==> src/rtl/sha256_pkg.sv <==
// Shared definitions for the SHA-256 message sequencer.
// Core register map, sequencer states and error codes.
package sha256_pkg;

   localparam logic [6:0] W_BASE       = 7'd0;
   localparam logic [6:0] W_END        = 7'd63;
   localparam logic [6:0] STATUS_REG   = 7'd65;
   localparam logic [6:0] DIGEST_START = 7'd70;
   localparam logic [6:0] DIGEST_END   = 7'd101;

   localparam logic [7:0] PAD_MARK  = 8'h80;
   localparam logic [7:0] STAT_GO   = 8'h01;
   localparam logic [7:0] STAT_IDLE = 8'h00;

   localparam logic [1:0] ERR_NONE = 2'b00;
   localparam logic [1:0] ERR_LONG = 2'b01;
   localparam logic [1:0] ERR_WD   = 2'b10;

   typedef enum logic [3:0] {
      CRST,
      IDLE,
      LOAD,
      DRAIN,
      PAD,
      START,
      WAIT,
      READ,
      CLEAR
   } state_e;

endpackage

==> src/rtl/sha256_pad_gen.sv <==
// Single-block padding byte generator.
// Maps the block byte index and message length to the pad byte.
module sha256_pad_gen
   import sha256_pkg::*;
(
   input  logic [5:0] idx_i,
   input  logic [5:0] len_i,
   output logic [7:0] byte_o
);

   logic [15:0] bits;

   assign bits = {7'd0, len_i, 3'd0};

   // 0x80 right after the message, bit length in the last two bytes
   always_comb begin
      byte_o = 8'h00;
      unique case (1'b1)
         (idx_i == len_i): byte_o = PAD_MARK;
         (idx_i == 6'd62): byte_o = bits[15:8];
         (idx_i == 6'd63): byte_o = bits[7:0];
         default:          byte_o = 8'h00;
      endcase
   end

endmodule

==> src/rtl/sha256_msg_sequencer.sv <==
// Front-end sequencer for the byte-addressed SHA-256 core.
// Loads and pads one block, runs the core, reads back the digest.
module sha256_msg_sequencer
   import sha256_pkg::*;
#(
   parameter int unsigned MAX_MSG_BYTES   = 55,
   parameter int unsigned WD_CYCLES       = 63,
   parameter int unsigned CORE_RST_CYCLES = 2
) (
   input  logic         i_clk,
   input  logic         i_rst_n,
   input  logic [7:0]   s_data,
   input  logic         s_valid,
   input  logic         s_last,
   output logic         s_ready,
   input  logic         s_empty,
   output logic         o_core_rst_n,
   output logic [6:0]   o_core_addr,
   output logic [7:0]   o_core_data8,
   output logic         o_core_we,
   input  logic         i_core_irq,
   input  logic [7:0]   i_core_data8,
   output logic [255:0] o_digest,
   output logic         o_digest_valid,
   output logic         o_busy,
   output logic         o_err,
   output logic [1:0]   o_err_code
);

   localparam logic [5:0] MAX_N    = 6'(MAX_MSG_BYTES);
   localparam logic [5:0] WD_LAST  = 6'(WD_CYCLES - 1);
   localparam logic [5:0] RST_LAST = 6'(CORE_RST_CYCLES - 1);

   state_e         state_q, state_d;
   logic [5:0]     cnt_q, cnt_d;
   logic [5:0]     step_q, step_d;
   logic           crst_n_q;
   logic [6:0]     addr_q, addr_d;
   logic [7:0]     data_q, data_d;
   logic           we_q, we_d;
   logic [255:0]   shift_q, shift_d;
   logic [255:0]   digest_q, digest_d;
   logic           dv_q, dv_d;
   logic           err_q, err_d;
   logic [1:0]     code_q, code_d;
   logic [7:0]     pad_byte;

   sha256_pad_gen u_pad (
      .idx_i  (step_q),
      .len_i  (cnt_q),
      .byte_o (pad_byte)
   );

   assign s_ready = (state_q == IDLE) ||
                    (state_q == LOAD) ||
                    (state_q == DRAIN);
   assign o_busy  = (state_q != IDLE);

   assign o_core_rst_n   = crst_n_q;
   assign o_core_addr    = addr_q;
   assign o_core_data8   = data_q;
   assign o_core_we      = we_q;
   assign o_digest       = digest_q;
   assign o_digest_valid = dv_q;
   assign o_err          = err_q;
   assign o_err_code     = code_q;

   // State and registered core-port outputs
   always_ff @(posedge i_clk or negedge i_rst_n) begin
      if (!i_rst_n) begin
         state_q  <= CRST;
         cnt_q    <= '0;
         step_q   <= '0;
         crst_n_q <= 1'b0;
         addr_q   <= '0;
         data_q   <= '0;
         we_q     <= 1'b0;
         shift_q  <= '0;
         digest_q <= '0;
         dv_q     <= 1'b0;
         err_q    <= 1'b0;
         code_q   <= ERR_NONE;
      end else begin
         state_q  <= state_d;
         cnt_q    <= cnt_d;
         step_q   <= step_d;
         // lags CRST by one cycle so the CLEAR write lands
         // while the core is still out of reset
         crst_n_q <= (state_q != CRST);
         addr_q   <= addr_d;
         data_q   <= data_d;
         we_q     <= we_d;
         shift_q  <= shift_d;
         digest_q <= digest_d;
         dv_q     <= dv_d;
         err_q    <= err_d;
         code_q   <= code_d;
      end
   end

   // Next-state and core-port command logic
   always_comb begin
      state_d  = state_q;
      cnt_d    = cnt_q;
      step_d   = step_q;
      addr_d   = addr_q;
      data_d   = data_q;
      we_d     = 1'b0;
      shift_d  = shift_q;
      digest_d = digest_q;
      dv_d     = 1'b0;
      err_d    = 1'b0;
      code_d   = code_q;
      unique case (state_q)
         CRST: begin
            cnt_d = '0;
            if (step_q == RST_LAST) begin
               step_d  = '0;
               state_d = IDLE;
            end else begin
               step_d = step_q + 6'd1;
            end
         end
         IDLE: begin
            if (s_valid) begin
               addr_d  = W_END;
               data_d  = s_data;
               we_d    = 1'b1;
               cnt_d   = 6'd1;
               step_d  = 6'd1;
               code_d  = ERR_NONE;
               state_d = s_last ? PAD : LOAD;
            end else if (s_empty) begin
               cnt_d   = '0;
               step_d  = '0;
               code_d  = ERR_NONE;
               state_d = PAD;
            end
         end
         LOAD: begin
            if (s_valid) begin
               if (cnt_q == MAX_N) begin
                  err_d   = 1'b1;
                  code_d  = ERR_LONG;
                  step_d  = '0;
                  state_d = s_last ? CRST : DRAIN;
               end else begin
                  addr_d = W_END - {1'b0, cnt_q};
                  data_d = s_data;
                  we_d   = 1'b1;
                  cnt_d  = cnt_q + 6'd1;
                  if (s_last) begin
                     step_d  = cnt_q + 6'd1;
                     state_d = PAD;
                  end
               end
            end
         end
         DRAIN: begin
            if (s_valid && s_last) begin
               step_d  = '0;
               state_d = CRST;
            end
         end
         PAD: begin
            addr_d = W_END - {1'b0, step_q};
            data_d = pad_byte;
            we_d   = 1'b1;
            if (step_q == 6'd63) begin
               step_d  = '0;
               state_d = START;
            end else begin
               step_d = step_q + 6'd1;
            end
         end
         START: begin
            addr_d  = STATUS_REG;
            data_d  = STAT_GO;
            we_d    = 1'b1;
            step_d  = '0;
            state_d = WAIT;
         end
         WAIT: begin
            if (i_core_irq) begin
               addr_d  = DIGEST_END;
               step_d  = '0;
               state_d = READ;
            end else if (step_q == WD_LAST) begin
               err_d   = 1'b1;
               code_d  = ERR_WD;
               step_d  = '0;
               state_d = CRST;
            end else begin
               step_d = step_q + 6'd1;
            end
         end
         READ: begin
            // core data lags the presented address by one cycle
            if (step_q != 6'd0) begin
               shift_d = {shift_q[247:0], i_core_data8};
            end
            if (step_q < 6'd31) begin
               addr_d = DIGEST_END - 7'd1 - {1'b0, step_q};
            end
            if (step_q == 6'd32) begin
               step_d  = '0;
               state_d = CLEAR;
            end else begin
               step_d = step_q + 6'd1;
            end
         end
         CLEAR: begin
            addr_d   = STATUS_REG;
            data_d   = STAT_IDLE;
            we_d     = 1'b1;
            digest_d = shift_q;
            dv_d     = 1'b1;
            step_d   = '0;
            state_d  = CRST;
         end
         default: begin
            step_d  = '0;
            state_d = CRST;
         end
      endcase
   end

endmodule

==> config.mk <==
export PLATFORM = ihp-sg13g2
export DESIGN_NAME = sha256_msg_sequencer
export DESIGN_NICKNAME = d
export VERILOG_FILES = /design/src/rtl/sha256_pkg.sv /design/src/rtl/sha256_pad_gen.sv /design/src/rtl/sha256_msg_sequencer.sv
export SDC_FILE = /design/constraint.sdc
export NUM_CORES = 1
export LEC_CHECK = 0
export BUFFER_PORTS_ARGS = -buffer_cell sg13g2_buf_1
export CAP_MARGIN = 20
export CELL_PAD_IN_SITES_DETAIL_PLACEMENT = 1
export CELL_PAD_IN_SITES_GLOBAL_PLACEMENT = 1
export CORE_MARGIN = 17
export CORE_UTILIZATION = 48
export DETAILED_ROUTE_END_ITERATION = 12
export GPL_ROUTABILITY_DRIVEN = 0
export MAX_ROUTING_LAYER = Metal4
export PLACE_DENSITY_LB_ADDON = 0.1
export SYNTH_ARGS = -nofsm -noshare
export SYNTH_HDL_FRONTEND = slang
export SYNTH_SLANG_ARGS = --single-unit
==> constraint.sdc <==
create_clock -name i_clk -period 3.7 [get_ports i_clk]
set_input_delay 0.925 -clock i_clk [delete_from_list [all_inputs] [get_ports i_clk]]
set_output_delay 0.925 -clock i_clk [all_outputs]
set_load 0.02 [all_outputs]
==> metrics.txt, run 1 <==
Worst Hold Launch=o_err_code[1]$_DFFE_PN0P_; Num CTS Buffers=86; die height=about 320 um; Initial Util=48.5%; crit start category=flop; Metal3 Use GR=roughly 15%; Max clock buf depth=3; worst min-delay path class=flop to flop; H-tree levels=4; fmax=419 MHz; Clk pin slew, worst setup/hold paths=0.03 ns; status=finished with violations; tapcell count=0; GR Overflow Total=0; DP HPWL=56300 um; Die X=324 um; Final nets=slightly below 2000; std cell rows=between 70 and 80; gr usage total=12.5%; initial drt markers=between 400 and 500; setup_tns=0 ns; RSZ-0062 raised after global routing=false; normalized max-slew margin=just over 70%; Synth Warn #=1; Syn Inst Count=1419; Metal2 Track Usage GR=21.9%; CP most frequent cell=buf_1; Worst Hold Depth=2; share of layout cells above drive strength 1=5.98%; synthesized area=40400 um^2; R2R Setup Slk=1.32 ns; Slew @ Worst Pin=0.689 ns; core area=83300 um^2; Buffers on Ports=300; first-pass GRT wire length=112000 um; VDD IR max=between 0.006 and 0.007 V; endpoints failing setup=0; cell chain of the critical path=buf_1 > nand3_1 > inv_1 > buf_1 > buf_1 > buf_1 > mux2_1; Hold Buf Count CTS=0; fin crit share=64.4%; Die ar.=105000 um^2; WL per Instance=38.1 um; FF-to-FF End=o_digest[149]$_DFFE_PN0P_; register area share after synthesis=between 60% and 70%; most common flop cell mapped by yosys=dfrbpq_1; vias in the first global route=14400; initial antenna violation count=0; Vias=12500; final WL=73100 um; MaxCap Viol Count=0; # resized after CTS=0; RR Startpoint=state_q[3]$_DFFE_PN0P_; Critical Path Sink Type=flop; minimum clock period=2.38 ns; # DRC=0; max-slew violation count=0; cell family with most CP delay=buffers and inverters; failing checks=fanout limit; Syn Area/Cell=28.5 um^2; postcts setup bufs=0; GRT Metal4 Usage=0.0603%; worst-path fanout max=8; max incr delay on CP=0.45 ns; global route hottest layer=Metal2; Leak Pwr=between 2 and 2.5 uW; CTS Root Cell=buf_16; Pwr Density=roughly 330 nW/um^2; leading cell type in the layout, fill and taps excluded=dfrbpq_1; Critical Path AT=2.58 ns; slowest CP cell=nand3_1; max-fanout violation count=1; Post-DRT Antenna Nets=0; hold_ws=0.306 ns; most frequent cells in the layout=549 x dfrbpq_1, 532 x mux2_1, 490 x buf_1; hold endpoint=o_err_code[1]$_DFFE_PN0P_; I/O pin count=301; Layout area overhead=16.2%; largest net degree at the start of global routing=17; clock skew=0.0109 ns; TritonCTS clock tree=built; via/cell ratio=6.49; critical path data required time=3.90 ns; syn_nets=1441; 1st-pass router iterations=4; Skew-Pair Late Insertion Delay=0.33 ns; Synth top area share=approximately 67%; Crit path buffers/inverters=5; synthesized flop and latch total=~550; Post-Route Utilization=56.4%; Register-to-Register Path Depth=7; Area contributors post-synth=dfrbpq_1 67%, mux2_1 24%, buf_8 1.7%; Distinct cells, synth=35; Hold Vio Cnt, Final=0; Crit Path Class=flop to flop; Synth area leader=dfrbpq_1; antenna fix cells=0; CTS Sinks=549; Total Power=15300 uW
cell type report:
| class | count | area [um^2] |
|---|---|---|
| clock buffers | 98 | 4420 |
| inverters | 21 | 114 |
| fillers | 4518 | 36300 |
| repair buffers | 499 | 3660 |
| multi-input cells | 755 | 11900 |
| flip-flops and latches | 549 | 26900 |
layer usage:
| metal | wire (um) | part of all wire [%] |
|---|---|---|
| Metal2 | 39200 | 54 |
| Metal5 | 0 | 0 |
| Metal4 | 353 | 0.48 |
| Metal3 | 33600 | 46 |
synth_stat cells (6+ instances only):
| cell type | n |
|---|---|
| mux2_1 | 532 |
| a21oi_1 | 17 |
| nand3_1 | 20 |
| a221oi_1 | 6 |
| buf_2 | 25 |
| dfrbpq_1 | 549 |
| inv_1 | 21 |
| nand2_1 | 23 |
| xnor2_1 | 10 |
| nor2b_1 | 7 |
| buf_8 | 29 |
| a22oi_1 | 11 |
| nor3_1 | 14 |
| a21o_1 | 10 |
| nand2b_1 | 16 |
| buf_4 | 27 |
| o21ai_1 | 33 |
| nor2_1 | 11 |
| and2_1 | 9 |
| buf_1 | 9 |
worst min-delay path: cells and delay by family (launching register included):
kind	cells	cell delay, ns
AO/OA/AOI/OAI	1	0.06
buffers and inverters	1	0.03
flip-flops	1	0.17
power breakdown:
| group | internal, uW | switching, uW |
|---|---|---|
| Combinational | 620 | 715 |
| Clock | 3820 | 1790 |
| Sequential | 8270 | 75.7 |
state kept, by name, indices dropped and copies added (netlist names):
signal and flops:
o_err_code 2, o_digest 256, o_err 1, state_q 4, o_core_rst_n 1, shift_q 256
o_core_we 1, o_core_data8 8, step_q 6, o_digest_valid 1, o_core_addr 7, cnt_q 6
worst max path at each step:
| stage | startpoint | to | slack [ns] | depth (start not counted) |
|---|---|---|---|---|
| final | state_q[3]$_DFFE_PN0P_ | o_digest[149]$_DFFE_PN0P_ | 1.32 | 7 |
| after global routing | state_q[3]$_DFFE_PN0P_ | shift_q[5]$_DFFE_PN0P_ | 0.96 | 9 |
| after CTS | state_q[3]$_DFFE_PN0P_ | shift_q[36]$_DFFE_PN0P_ | 1.20 | 9 |
| after detailed placement | state_q[3]$_DFFE_PN0P_ | shift_q[21]$_DFFE_PN0P_ | 1.22 | 9 |
| after global placement | state_q[3]$_DFFE_PN0P_ | shift_q[13]$_DFFE_PN0P_ | 1.34 | 9 |
| after floorplan | s_valid | state_q[0]$_DFFE_PN0P_ | 1.86 | 8 |
kinds of logic (layout without fill, tap and decap cells):
group	count (synthesis)	in the layout	share of synthesized area, %
simple gates	134	134	3.08
compound gates	77	77	1.95
flops	549	549	66.5
mux	533	533	23.9
xor+xnor	11	11	0.395
buf+inv	115	618	4.12
metrics by stage:
stage | area, um^2 | setup WS (ns) | cells
2_1_floorplan | 40400 | 1.86 | 1419
3_3_place_gp | 42500 | 1.34 | 1824
3_5_place_dp | 42500 | 1.22 | 1824
4_1_cts | 47000 | 1.20 | 1922
5_1_grt | 47000 | 0.962 | 1922
6_report | 47000 | 1.32 | 1922
(Power assumes the default switching activity.)
==> inputs of run 2 (changes only) <==
clock period = 2.5 ns   (was 3.7 ns; I/O delays follow)
==> run 2 against run 1 <==
Effect of this change:
- first-iteration DRC count grew 11%
- critical path type is now flop to output pin
- sequential cell count stayed put
- register-to-register slack worse by 0.77 ns
- the run still ends with fanout limit unresolved
- critical path depth decreased by 2
- worst hold slack gained 0.0016 ns
- clock power increased by 48%
==> metrics.txt, run 2 (synthesized netlist as in run 1, its figures left out) <==
Max clock buf depth=3 (unchanged); largest net degree at the start of global routing=17 (unchanged); R2R Setup Slk=0.55 ns (-0.77 ns); RSZ-0062 raised after global routing=false; leading cell type in the layout, fill and taps excluded=dfrbpq_1; CTS Sinks=549 (unchanged); Sw Pwr=3830 uW (+49%); Register-to-Register Path Depth=8 (+1); Crit Path Class=flop to output pin; Critical Path AT=1.34 ns (-1.24 ns); Final nets=1965 (+1.6%); Num CTS Buffers=86 (unchanged); WL per Instance=37.8 um (-0.77%); via/cell ratio=6.50 (+0.20%); hold_ws=0.307 ns (+0.00158 ns); P_int=18800 uW (+48%); # resized after CTS=0 (unchanged); worst-path fanout max=8 (unchanged); TritonCTS clock tree=built; GR Overflow Total=0 (unchanged); critical path data required time=1.88 ns (-2.02 ns); Worst Hold Depth=2 (unchanged); Critical Path Sink Type=output pin; antenna fix cells=0 (unchanged); CTS Root Cell=buf_16; setup slack after layout=0.533 ns (-0.782 ns); Leak Pwr=2.46 uW (-1.0%); sequential power share=54.5% (about the same); max-fanout violation count=1 (unchanged); DP HPWL=56500 um (+0.34%); logic gate share of total power=8.9% (+0.2 points); failing checks=fanout limit; Layout area overhead=17.0%; gr usage total=12.5% (+0.034 points); Clock power frac=36.6% (about the same); std cell rows=76 (unchanged); postcts setup bufs=0 (unchanged); fin crit share=between 70 and 80%; VDD IR max=0.00702 V (+16%); Initial Util=48.5% (unchanged); Hold Vio Cnt, Final=0 (unchanged); RR Startpoint=state_q[0]$_DFFE_PN0P_; Post-DRT Antenna Nets=0 (unchanged); Die ar.=105000 um^2 (unchanged); core area=83300 um^2 (unchanged); worst min-delay path class=flop to flop; first-pass GRT wire length=113000 um (+0.52%); die height=324 um (unchanged); Skew-Pair Late Insertion Delay=0.32 ns (about the same); initial antenna violation count=0 (unchanged); dpl ws=0.503 ns (-0.718 ns); Pwr Density=479 nW/um^2 (+47%); I/O pin count=301 (unchanged); status=finished with violations; Die X=324 um (unchanged); Slew @ Worst Pin=0.541 ns (-0.148 ns); share of layout cells above drive strength 1=6.96% (+0.98 points); vias in the first global route=14700 (+1.5%); final WL=73700 um (+0.83%); Vias=12700 (+1.8%); Sw Share=16.9% (+0.030 points); minimum clock period=1.97 ns; initial drt markers=518 (+11%); FF-to-FF End=o_digest[144]$_DFFE_PN0P_; most frequent cells in the layout=549 x dfrbpq_1, 532 x mux2_1, 500 x buf_1; normalized max-slew margin=78.4% (+5.9 points); # DRC=0 (unchanged); MaxCap Viol Count=0 (unchanged); clock skew=0.00614 ns (-0.00471 ns); fmax=509 MHz; max-slew violation count=0 (unchanged); H-tree levels=4 (unchanged); 1st-pass router iterations=5 (+1); Clk pin slew, worst setup/hold paths=0.02 ns (about the same); tapcell count=0 (unchanged); setup_tns=0 ns (unchanged); endpoints failing setup=0 (unchanged); Worst Hold Launch=o_err_code[1]$_DFFE_PN0P_; Hold Buf Count CTS=0 (unchanged); crit start category=flop; hold endpoint=o_err_code[1]$_DFFE_PN0P_; Buffers on Ports=300 (unchanged)
==> run 2: worst max path at each step <==
| stage | startpoint | slack, ns | end |
|---|---|---|---|
| after floorplan | s_valid | 0.96 | state_q[0]$_DFFE_PN0P_ |
| after global placement | s_valid | 0.59 | cnt_q[3]$_DFFE_PN0P_ |
| after detailed placement | s_valid | 0.50 | cnt_q[3]$_DFFE_PN0P_ |
| after CTS | state_q[0]$_DFFE_PN0P_ | 0.49 | o_busy |
| after global routing | state_q[0]$_DFFE_PN0P_ | 0.37 | o_digest[111]$_DFFE_PN0P_ |
| final | state_q[3]$_DFFE_PN0P_ | 0.53 | s_ready |
==> run 2: final cells by class <==
cell class                 count  area (um^2)
inverter                      21          114
timing repair buffer         530         4000
fill                        4541        36000
sequential                   549        26900
clock buffer                  98         4420
multi-input combinational    755        11900
==> run 2: per-layer routing <==
layer	wire, um	up-vias	track usage, %
Metal1	-	6549	-
Metal2	39600	6084	22.0
Metal3	33800	61	15.0
Metal4	367	0	0
Metal5	0	-	-
==> run 2: metrics by stage <==
step,instance area (um^2),utilization [%],total power (uW),cells
2_1_floorplan,40400,-,14100,1419
3_3_place_gp,42900,51.5,14400,1855
4_1_cts,47300,56.8,22800,1953
3_5_place_dp,42900,51.5,14500,1855
6_report,47300,56.8,22700,1953
5_1_grt,47300,56.8,23300,1953
==> run 2: power groups by stage <==
stage	clock, uW	combinational, uW	sequential (uW)
3_3_place_gp	0	1990	12400
5_1_grt	8690	2200	12400
3_5_place_dp	0	2010	12400
2_1_floorplan	0	1610	12500
6_report	8300	2010	12300
4_1_cts	8380	2020	12400
==> run 2: critical path, stage by stage, from the launching register on <==
cell      delay, ns
dfrbpq_1       0.18
buf_1          0.15
buf_1          0.17
nor2_2         0.19
nor2b_1        0.18
buf_1          0.15
